**src/rtl/sram_arb_pkg.sv**
```systemverilog
// rtl/sram_arb_pkg.sv - shared encodings for the capture SRAM arbiter
package sram_arb_pkg;

  typedef enum logic [1:0] {
    ST_IDLE   = 2'd0,
    ST_SETUP  = 2'd1,
    ST_STROBE = 2'd2,
    ST_HOLD   = 2'd3
  } arb_state_t;

  localparam logic REQ_LOG  = 1'b0;
  localparam logic REQ_HOST = 1'b1;

  localparam logic CMD_READ  = 1'b0;
  localparam logic CMD_WRITE = 1'b1;

endpackage

```
**src/rtl/sram_arbiter.sv**
```systemverilog
// rtl/sram_arbiter.sv - logger/host arbiter and strobe sequencer for the capture SRAM
module sram_arbiter
  import sram_arb_pkg::*;
#(
  parameter int ADDR_W        = 17,
  parameter int DATA_W        = 8,
  parameter int STROBE_CYCLES = 2,
  parameter int MAX_LOG_BURST = 4
) (
  input  logic              clk,
  input  logic              rst,
  input  logic              log_req,
  input  logic [ADDR_W-1:0] log_addr,
  input  logic [DATA_W-1:0] log_wdata,
  output logic              log_ack,
  input  logic              host_req,
  input  logic              host_we,
  input  logic [ADDR_W-1:0] host_addr,
  input  logic [DATA_W-1:0] host_wdata,
  output logic              host_ack,
  output logic [DATA_W-1:0] host_rdata,
  output logic              sram_cen,
  output logic              sram_oen,
  output logic              sram_wen,
  output logic [ADDR_W-1:0] sram_addr,
  output logic [DATA_W-1:0] sram_dout,
  output logic              sram_dout_en,
  input  logic [DATA_W-1:0] sram_din
);

  localparam int CNT_W   = (STROBE_CYCLES > 1) ? $clog2(STROBE_CYCLES) : 1;
  localparam int BURST_W = $clog2(MAX_LOG_BURST + 1);

  arb_state_t          state, state_nxt;
  logic [CNT_W-1:0]    strobe_cnt;
  logic [BURST_W-1:0]  burst_cnt;
  logic                owner_q;
  logic                we_q;
  logic [ADDR_W-1:0]   addr_q;
  logic [DATA_W-1:0]   wdata_q;
  logic                grant;
  logic                host_wins;

  // Host only overtakes the logger once the logger has used its whole burst allowance.
  assign grant     = log_req || host_req;
  assign host_wins = host_req && (!log_req || (burst_cnt == BURST_W'(MAX_LOG_BURST)));

  assign sram_addr = addr_q;
  assign sram_dout = wdata_q;

  always_ff @(posedge clk) begin
    if (rst) begin
      state      <= ST_IDLE;
      strobe_cnt <= '0;
      burst_cnt  <= '0;
      owner_q    <= REQ_LOG;
      we_q       <= CMD_READ;
      addr_q     <= '0;
      wdata_q    <= '0;
      host_rdata <= '0;
    end else begin
      state <= state_nxt;
      case (state)
        ST_IDLE: begin
          if (grant) begin
            owner_q <= host_wins ? REQ_HOST : REQ_LOG;
            we_q    <= host_wins ? host_we : CMD_WRITE;
            addr_q  <= host_wins ? host_addr : log_addr;
            wdata_q <= host_wins ? host_wdata : log_wdata;
          end
          if (!host_req || host_wins) begin
            burst_cnt <= '0;
          end else if (burst_cnt != BURST_W'(MAX_LOG_BURST)) begin
            burst_cnt <= burst_cnt + 1'b1;
          end
        end
        ST_SETUP: strobe_cnt <= CNT_W'(STROBE_CYCLES - 1);
        ST_STROBE: begin
          strobe_cnt <= strobe_cnt - 1'b1;
          if (strobe_cnt == '0 && !we_q) begin
            host_rdata <= sram_din;
          end
        end
        default: ;
      endcase
    end
  end

  always_comb begin
    state_nxt    = state;
    sram_cen     = 1'b0;
    sram_oen     = 1'b0;
    sram_wen     = 1'b0;
    sram_dout_en = 1'b0;
    log_ack      = 1'b0;
    host_ack     = 1'b0;
    case (state)
      ST_IDLE: begin
        if (grant) state_nxt = ST_SETUP;
      end
      ST_SETUP: begin
        sram_cen     = 1'b1;
        sram_dout_en = we_q;
        state_nxt    = ST_STROBE;
      end
      ST_STROBE: begin
        sram_cen     = 1'b1;
        sram_dout_en = we_q;
        sram_wen     = we_q;
        sram_oen     = !we_q;
        if (strobe_cnt == '0) state_nxt = ST_HOLD;
      end
      ST_HOLD: begin
        sram_cen     = 1'b1;
        sram_dout_en = we_q;
        log_ack      = (owner_q == REQ_LOG);
        host_ack     = (owner_q == REQ_HOST);
        state_nxt    = ST_IDLE;
      end
      default: state_nxt = ST_IDLE;
    endcase
  end

endmodule

```
**config.mk**
```make
export PLATFORM = asap7
export DESIGN_NAME = sram_arbiter
export DESIGN_NICKNAME = d
export VERILOG_FILES = /design/src/rtl/sram_arb_pkg.sv /design/src/rtl/sram_arbiter.sv
export SDC_FILE = /design/constraint.sdc
export NUM_CORES = 1
export LEC_CHECK = 0
export ABC_CLOCK_PERIOD_IN_PS = 470
export BUFFER_PORTS_ARGS = -buffer_cell BUFx2_ASAP7_75t_R
export CAP_MARGIN = 20
export CORE_ASPECT_RATIO = 1.5
export CORE_UTILIZATION = 32
export CORNER = BC
export DETAILED_ROUTE_END_ITERATION = 12
export SYNTH_ARGS = -nofsm -noshare
export SYNTH_HDL_FRONTEND = slang
export SYNTH_SLANG_ARGS = --single-unit
export TNS_END_PERCENT = 20
```
**constraint.sdc**
```tcl
# times in ps, capacitances in fF
create_clock -name clk -period 470 [get_ports clk]
set_input_delay 94 -clock clk [delete_from_list [all_inputs] [get_ports clk]]
set_output_delay 94 -clock clk [all_outputs]
set_load 0.5 [all_outputs]
```
==> flow_metrics.env, run 1 <==
export IMPL_placed_cells=431
export IMPL_ys_ff_latch=41
export IMPL_holdBufCountCts=0
export IMPL_grt_overflow=0
export IMPL_drc_errors=0
export IMPL_wl_m2_um=243
export IMPL_cellPowerDensity_nw_per_um2=11900
export IMPL_first_iter_violations=75
export IMPL_grt_usage_pct=6.46
export IMPL_netlist_area_um2=31.9
export IMPL_top_layer="M5"
export IMPL_cp_buffers_inverters=4
export IMPL_grt_pass1_vias=2737
export IMPL_io_pins=102
export IMPL_clock_latency_ps=43
export IMPL_grt_max_degree=53
export IMPL_ctsHtreeMaxLevel=2
export IMPL_crit_chain="BUFx2 -> INVx1 -> BUFx3 -> AO21x2 -> BUFx6f -> OR4x1 -> OA211x2"
export IMPL_skew_ps=2.95
export IMPL_timing_final_ws_setup_ps=181
export IMPL_nFillCells=540
export IMPL_dp_slack_ps=134
export IMPL_final_setup_tns_ps=0
export IMPL_vias=2568
export IMPL_dp_hpwl_um=547
export IMPL_m4_wirelength_um=83
export IMPL_worst_path_max_delay_cell="AO21x2"
export IMPL_rows=44
export IMPL_post_cts_resize_count=0
export IMPL_routedWlPerCell_um=1.64
export IMPL_period_share_pct=61.5
export IMPL_required_ps=512
export IMPL_maxCapViolCount=0
export IMPL_slowest_delay_ps=77
export IMPL_viasPerCell=5.85
export IMPL_synthCells=261
export IMPL_synth_cell_type_count=20
export IMPL_fin_total_pwr_mw=0.491
export IMPL_crit_fanout=52
export IMPL_p_leak_nw=24.3
export IMPL_ant_nets=0
export IMPL_status="complete, no violations"
export IMPL_dieArea_um2=144
export IMPL_numPortBuffers=101
export IMPL_fin_crit_ps=289
export IMPL_cts_max_path_buffers=2
export IMPL_gp_congestion=0.532
export IMPL_cp_top_family="compound AO/OA/AOI/OAI gates"
export IMPL_synth_fp_nets=324
export IMPL_wl_m3_um=346
export IMPL_nets=413
export IMPL_antennaDiodeCount=0
export IMPL_cts_setup_buffers=0
export IMPL_rsz0062_at_grt="false"
export IMPL_slew_violations=0
export IMPL_yosysWarnings=1
export IMPL_cp_end_kind="flip-flop"
export IMPL_worstPathArrival_ps=331
export IMPL_final_layout_size_suffix_gt1_share_pct=52.7
export IMPL_setup_violations=0
export IMPL_hold_viol_final=0
export IMPL_cts_sinks=41
export IMPL_worstMarginPinSlew_ps=161
export IMPL_numCtsBuffers=5
export IMPL_dieHeight_um=14.2
export IMPL_grt_pass1_wl_um=1180
export IMPL_die_w_um=10.2
export IMPL_fmax_ghz=3.46
export IMPL_core_area_um2=96.2
export IMPL_cts_root_buf="BUFx4"
export IMPL_post_route_util_pct=43.0
export IMPL_path_class="in -> reg"
export IMPL_start_util_pct=33.2
export IMPL_maxSlewHeadroom_pct=49.7
export IMPL_crit_path_start_kind="primary input"
export IMPL_clk_pin_slew_ps=20
export IMPL_ir_drop_mv=3.06
export IMPL_drt_first_pass_iters=3
export IMPL_ys_seq_area_share_pct=37.5
export IMPL_wirelength_um=722
export IMPL_holdCritPathClass="reg -> reg"
export IMPL_finalNonFillerCells=439
export IMPL_areaGrowthSynthToFinish_pct=29.7
export IMPL_avgSynthCellArea_um2=0.122
export IMPL_tritoncts="built"
-- layout make-up --
type                            count  area, µm²  share of cell area [%]
Clock buffer                        6      0.948                    2.29
Clock inverter                      2      0.175                   0.423
Inverter                           45       2.01                    4.86
Multi-Input combinational cell    153       16.0                    38.6
Sequential cell                    41       12.0                    28.9
Tap cell                           88       2.57                    6.20
Timing Repair Buffer              104       7.74                    18.7
-- power breakdown --
group,internal [mW],switching (mW)
Sequential,0.176,0.0238
Clock,0.0567,0.0499
Combinational,0.105,0.0792
-- layer usage --
layer	vias up	track usage, %
M2	1300	12.1
M4	54	3.43
M3	148	13.1
M6	0	0
M1	1066	-
M7	-	0
M5	0	2.93
-- sequential cells by signal (all words and copies together), names as in the netlist --
signal      cells
owner_q         1
sram_dout       8
burst_cnt       3
host_rdata      8
we_q            1
state           2
sram_addr      17
strobe_cnt      1
-- synth_stat cells --
master	instances	share of area (%)
NAND2x1	11	3.0
OR5x1	1	0.37
OR2x2	25	6.9
BUFx6f	5	2.3
AOI21x1	28	10
INVx1	44	6.0
OA21x2	3	0.96
AND3x1	5	1.4
BUFx2	16	3.7
DFFHQNx1	41	37
AO21x1	1	0.27
OA211x2	36	13
BUFx3	1	0.27
XOR2x2	2	1.0
OR3x1	3	0.82
AND2x4	1	0.46
NOR2x1	4	1.1
OR4x1	29	9.3
INVx4	1	0.27
AND2x2	4	1.1
-- metrics by stage --
step                      hold WS [ps]  instance area (µm²)
final                             49.6                 41.4
after global routing              51.7                 41.4
after CTS                         49.1                 41.4
after detailed placement          48.6                 40.2
after global placement            48.9                 40.1
after floorplan                   46.6                 31.9
-- worst reg2reg max path: stages, from the launching register on --
cell and delay (ps):
DFFHQNx1 60, AND2x4 25, INVx4 8, AO21x2 68, BUFx6f 46, OR4x1 37, OA211x2 26
-- cell families after synthesis --
logic type	count (synthesis)	synth area share [%]
xor gates and xnor gates	2	1.01
and+or+nand+nor	83	24.4
AOI/OAI and AO/OA	68	24.6
DFF	41	37.5
buffers and inverters	67	12.5
-- path summary, 6_finish.rpt --
path	startpoint	end	slack, ps	cells after the start
worst max-delay path	host_req	sram_addr[11]	181	7
worst min-delay path	we_q	we_q	50	2
worst max register to register	state[1]	sram_addr[11]	200	6
worst min register to register	we_q	we_q	50	2
-- placed cells by master, fill, tap and decap left out, drive strengths merged, types with 5 or more instances in the layout --
cell / count
BUF: 110
INV: 47
DFFHQN: 41
OA211: 36
OR4: 29
AOI21: 28
OR2: 25
NAND2: 11
AND3: 5
AND2: 5
Note: power is estimated with default switching activity, not from simulation.
==> run 2: changes to the inputs <==
- ABC_CLOCK_PERIOD_IN_PS: 470 -> 242
- clock period: 470 -> 242 ps (I/O delays scaled with it)
==> run 2 against run 1 <==
Core utilization up 1.0 points. Flip-flop and latch count is the same. Final cell count up 1.6%. Cell area grew 2.3%. Global-route usage shrank 0.071 points. Via count is 1.6% higher. Sequential share of layout area decreased by 0.66 points. Power rose by 100%. Wire length up 2.1%. Sequential power grew 91%. Critical endpoint is now log_ack. Largest power group unchanged.
==> flow_metrics.env, run 2 (same netlist as run 1, synthesis figures left out) <==
export IMPL_layout_commonest_cell="BUFx2"
export IMPL_setup_violations=0
export IMPL_start_util_pct=33.2
export IMPL_io_pins=102
export IMPL_tritoncts="built"
export IMPL_wl_m3_um=347
export IMPL_numPortBuffers=101
export IMPL_wirelength_um=737
export IMPL_nets=420
export IMPL_ir_drop_mv=5.01
export IMPL_gp_congestion=0.525
export IMPL_viasPerCell=5.85
export IMPL_fin_total_pwr_mw=1.00
export IMPL_cts_sinks=41
export IMPL_cts_setup_buffers=0
export IMPL_maxCapViolCount=0
export IMPL_grt_pass1_vias=2684
export IMPL_core_area_um2=96.2
export IMPL_most_common_layout_cells="BUFx2, INVx1, DFFHQNx1, OA211x2, OR4x1"
export IMPL_final_setup_tns_ps=0
export IMPL_cts_max_path_buffers=2
export IMPL_post_cts_resize_count=0
export IMPL_grt_pass1_wl_um=1170
export IMPL_worstPathArrival_ps=150
export IMPL_largest_reg_flops=17
export IMPL_cellPowerDensity_nw_per_um2=23700
export IMPL_status="complete, no violations"
export IMPL_whs_ps=24.7
export IMPL_m4_wirelength_um=81
export IMPL_nFillCells=538
export IMPL_clk_pin_slew_ps=18
export IMPL_timing_final_ws_setup_ps=43.6
export IMPL_finalNonFillerCells=446
export IMPL_cp_end_kind="primary output"
export IMPL_vias=2609
export IMPL_fin_area_um2=42.3
export IMPL_areaGrowthSynthToFinish_pct=32.7
export IMPL_holdBufCountCts=0
export IMPL_dieHeight_um=14.2
export IMPL_worstMarginPinSlew_ps=95.5
export IMPL_period_share_pct=82.0
export IMPL_drt_first_pass_iters=2
export IMPL_grt_max_degree=30
export IMPL_maxSlewHeadroom_pct=70.2
export IMPL_post_route_util_pct=44.0
export IMPL_placed_cells=438
export IMPL_dp_slack_ps=38.7
export IMPL_grt_usage_pct=6.39
export IMPL_dp_hpwl_um=571
export IMPL_crit_path_start_kind="flip-flop"
export IMPL_numCtsBuffers=5
export IMPL_p_leak_nw=25.2
export IMPL_clock_latency_ps=42
export IMPL_path_class="reg -> out"
export IMPL_fin_crit_ps=198
export IMPL_die_w_um=10.2
export IMPL_fmax_ghz=5.04
export IMPL_first_iter_violations=36
export IMPL_antennaDiodeCount=0
export IMPL_required_ps=194
export IMPL_skew_ps=1.98
export IMPL_ant_nets=0
export IMPL_rows=44
export IMPL_place_area_um2=40.9
export IMPL_drc_errors=0
export IMPL_crit_fanout=6
export IMPL_cts_root_buf="BUFx4"
export IMPL_slew_violations=0
export IMPL_hold_viol_final=0
export IMPL_ctsHtreeMaxLevel=2
export IMPL_dieArea_um2=144
export IMPL_final_layout_size_suffix_gt1_share_pct=53.6
export IMPL_holdCritPathClass="in -> reg"
export IMPL_wl_m2_um=254
export IMPL_routedWlPerCell_um=1.65
export IMPL_rsz0062_at_grt="false"
export IMPL_grt_overflow=0
[run 2: metal layers]
layer	vias to the layer above	track usage [%]	share of wire (%)
M1	1080	-	-
M2	1332	12.2	34
M3	144	12.6	47
M4	53	3.55	11
M5	0	3.07	7.2
M6	0	0	0
M7	-	0	0
[run 2: where the power goes]
part | switching [mW] | internal [mW]
clock network | 0.0898 | 0.160
registers | 0.0402 | 0.342
logic | 0.163 | 0.207
total | 0.293 | 0.709
[run 2: path summary, 6_finish.rpt]
kind,cells past startpoint,endpoint,start,slack [ps]
setup / recovery,4,log_ack,state[0],44
setup reg to reg,6,sram_addr[16],state[1],44
hold reg to reg,2,we_q,we_q,50
hold / removal,2,host_rdata[4],sram_din[4],25
[run 2: final cells by class]
type                    instances  area, µm²  area share, %
inverters                      45       2.01           4.75
repair buffers                111       8.41           19.9
flip-flops and latches         41       12.0           28.2
multi-input cells             153       16.0           37.7
clock buffers                   8       1.41           3.34
well taps                      88       2.57           6.06
[run 2: worst max-delay path, cell delays in order (launching register included)]
cell,delay [ps]
DFFHQNx1,41
BUFx3,20
INVx1,14
AND3x1,20
BUFx2,13
==> run 3: changes to the inputs <==
- ABC_CLOCK_PERIOD_IN_PS: 242 -> 160
- clock period: 242 -> 160 ps (I/O delays scaled with it)
==> run 3 against run 2 <==
The run now ends with setup timing unresolved. Power rose by 53%. Final cell count is 7.2% higher. First-iteration DRC count grew 47%. Non-clock buffer count up 32. Wire length increased by 9.4%. Global-route usage is 0.59 points higher. Flip-flop and latch count unchanged. Clock power decreased by 7%. Core utilization is 3.5 points higher. Largest cell class unchanged. Highest routed layer unchanged.
==> flow_metrics.env, run 3 (same netlist as run 1, synthesis figures left out) <==
export IMPL_crit_path_start_kind="flip-flop"
export IMPL_maxSlewHeadroom_pct=81.8
export IMPL_antennaDiodeCount=0
export IMPL_path_class="reg -> out"
export IMPL_wl_m3_um=400
export IMPL_holdCritPathClass="in -> reg"
export IMPL_drt_first_pass_iters=3
export IMPL_hold_viol_final=0
export IMPL_ant_nets=0
export IMPL_ir_drop_mv=5.30
export IMPL_clock_latency_ps=42
export IMPL_cts_sinks=41
export IMPL_dp_hpwl_um=602
export IMPL_nets=452
export IMPL_cts_root_buf="BUFx4"
export IMPL_placed_cells=459
export IMPL_gp_congestion=0.530
export IMPL_finalNonFillerCells=478
export IMPL_core_area_um2=96.2
export IMPL_m4_wirelength_um=75
export IMPL_grt_pass1_wl_um=1270
export IMPL_die_w_um=10.2
export IMPL_drc_errors=0
export IMPL_layout_commonest_cell="BUFx2"
export IMPL_wirelength_um=806
export IMPL_grt_pass1_vias=2837
export IMPL_start_util_pct=33.2
export IMPL_vias=2755
export IMPL_dieArea_um2=144
export IMPL_fin_total_pwr_mw=1.54
export IMPL_rows=44
export IMPL_routedWlPerCell_um=1.69
export IMPL_crit_fanout=4
export IMPL_clk_pin_slew_ps=18
export IMPL_cp_end_kind="primary output"
export IMPL_skew_ps=2.35
export IMPL_most_common_layout_cells="BUFx2, INVx1, DFFHQNx1, OA211x2, OR4x1"
export IMPL_ctsHtreeMaxLevel=2
export IMPL_p_leak_nw=28.7
export IMPL_fmax_ghz=5.38
export IMPL_violations="setup timing"
export IMPL_period_share_pct=116
export IMPL_grt_usage_pct=6.98
export IMPL_status="complete, but fails checks"
export IMPL_io_pins=102
export IMPL_worstPathArrival_ps=154
export IMPL_rsz0062_at_grt="true"
export IMPL_dieHeight_um=14.2
export IMPL_fin_crit_ps=186
export IMPL_slew_violations=0
export IMPL_tritoncts="built"
export IMPL_setup_violations=36
export IMPL_holdBufCountCts=0
export IMPL_largest_reg_flops=17
export IMPL_numPortBuffers=101
export IMPL_cts_max_path_buffers=2
export IMPL_timing_final_ws_setup_ps=-25.9
export IMPL_numCtsBuffers=5
export IMPL_areaGrowthSynthToFinish_pct=43.3
export IMPL_maxCapViolCount=0
export IMPL_grt_max_degree=28
export IMPL_wl_m2_um=266
export IMPL_first_iter_violations=53
export IMPL_nFillCells=575
export IMPL_final_layout_size_suffix_gt1_share_pct=57.7
export IMPL_worstMarginPinSlew_ps=58.3
export IMPL_viasPerCell=5.76
export IMPL_cellPowerDensity_nw_per_um2=33600
export IMPL_whs_ps=8.75
export IMPL_grt_overflow=0
export IMPL_required_ps=128
-- run 3: cell count changes in the layout (fill, tap and decap cells not counted), sizes merged --
cell | before | now
BUF | 119 | 151
-- run 3: cell type report --
cell class / count / area, µm² / share of cell area, %
repair buffers: 143 / 12.4 / 27.0
multi-input cells: 153 / 16.0 / 35.1
inverters: 45 / 2.01 / 4.40
well taps: 88 / 2.57 / 5.61
flip-flops and latches: 41 / 12.0 / 26.2
clock buffers: 8 / 0.773 / 1.69
-- run 3: where the power goes --
group | internal, mW | switching [mW] | total, mW
logic | 0.440 | 0.284 | 0.723
clock network | 0.106 | 0.126 | 0.232
registers | 0.519 | 0.0606 | 0.580
-- run 3: worst paths after layout --
kind          startpoint             to  slack (ps)  cells after the start
max             state[0]       host_ack         -26                      5
min          sram_din[7]  host_rdata[7]           9                      2
max reg2reg     state[0]   sram_addr[0]         -24                      6
min reg2reg         we_q           we_q          49                      2
-- run 3: routing by layer --
layer | global-route usage (%) | vias up | part of all wire [%]
M5 | 3.51 | 0 | 7.8
M2 | 12.5 | 1395 | 33
M7 | 0 | - | 0
M6 | 0 | 0 | 0
M1 | - | 1144 | -
M3 | 14.7 | 154 | 50
M4 | 3.20 | 62 | 9.3
-- run 3: timing repair --
| action | 4_1_cts | 5_1_grt |
|---|---|---|
| gates resized for setup | 18 | 6 |
| endpoints found under the hold margin | 0 | 0 |
| pin swaps | 9 | 7 |
| endpoints found under the setup margin | 33 | 42 |
| cloned | 2 | 2 |
| setup buffers | 4 | 4 |
-- run 3: metrics by stage --
step	TNS [ps]	setup WS, ps	utilization, %	instance area, µm²
after detailed placement	-308	-15.9	44.7	43.1
after global placement	-283	-13.8	44.7	43.1
final	-573	-25.9	47.5	45.7
after floorplan	-695	-22.8	-	31.9
after global routing	-785	-31.1	47.5	45.7
after CTS	-488	-26.8	46.7	45.0
-- run 3: critical path, stage by stage, from the launching register on --
cell and delay, ps:
DFFHQNx2 47, BUFx6f 16, BUFx6f 12, OR3x1 18, INVx1 6, BUFx3 11
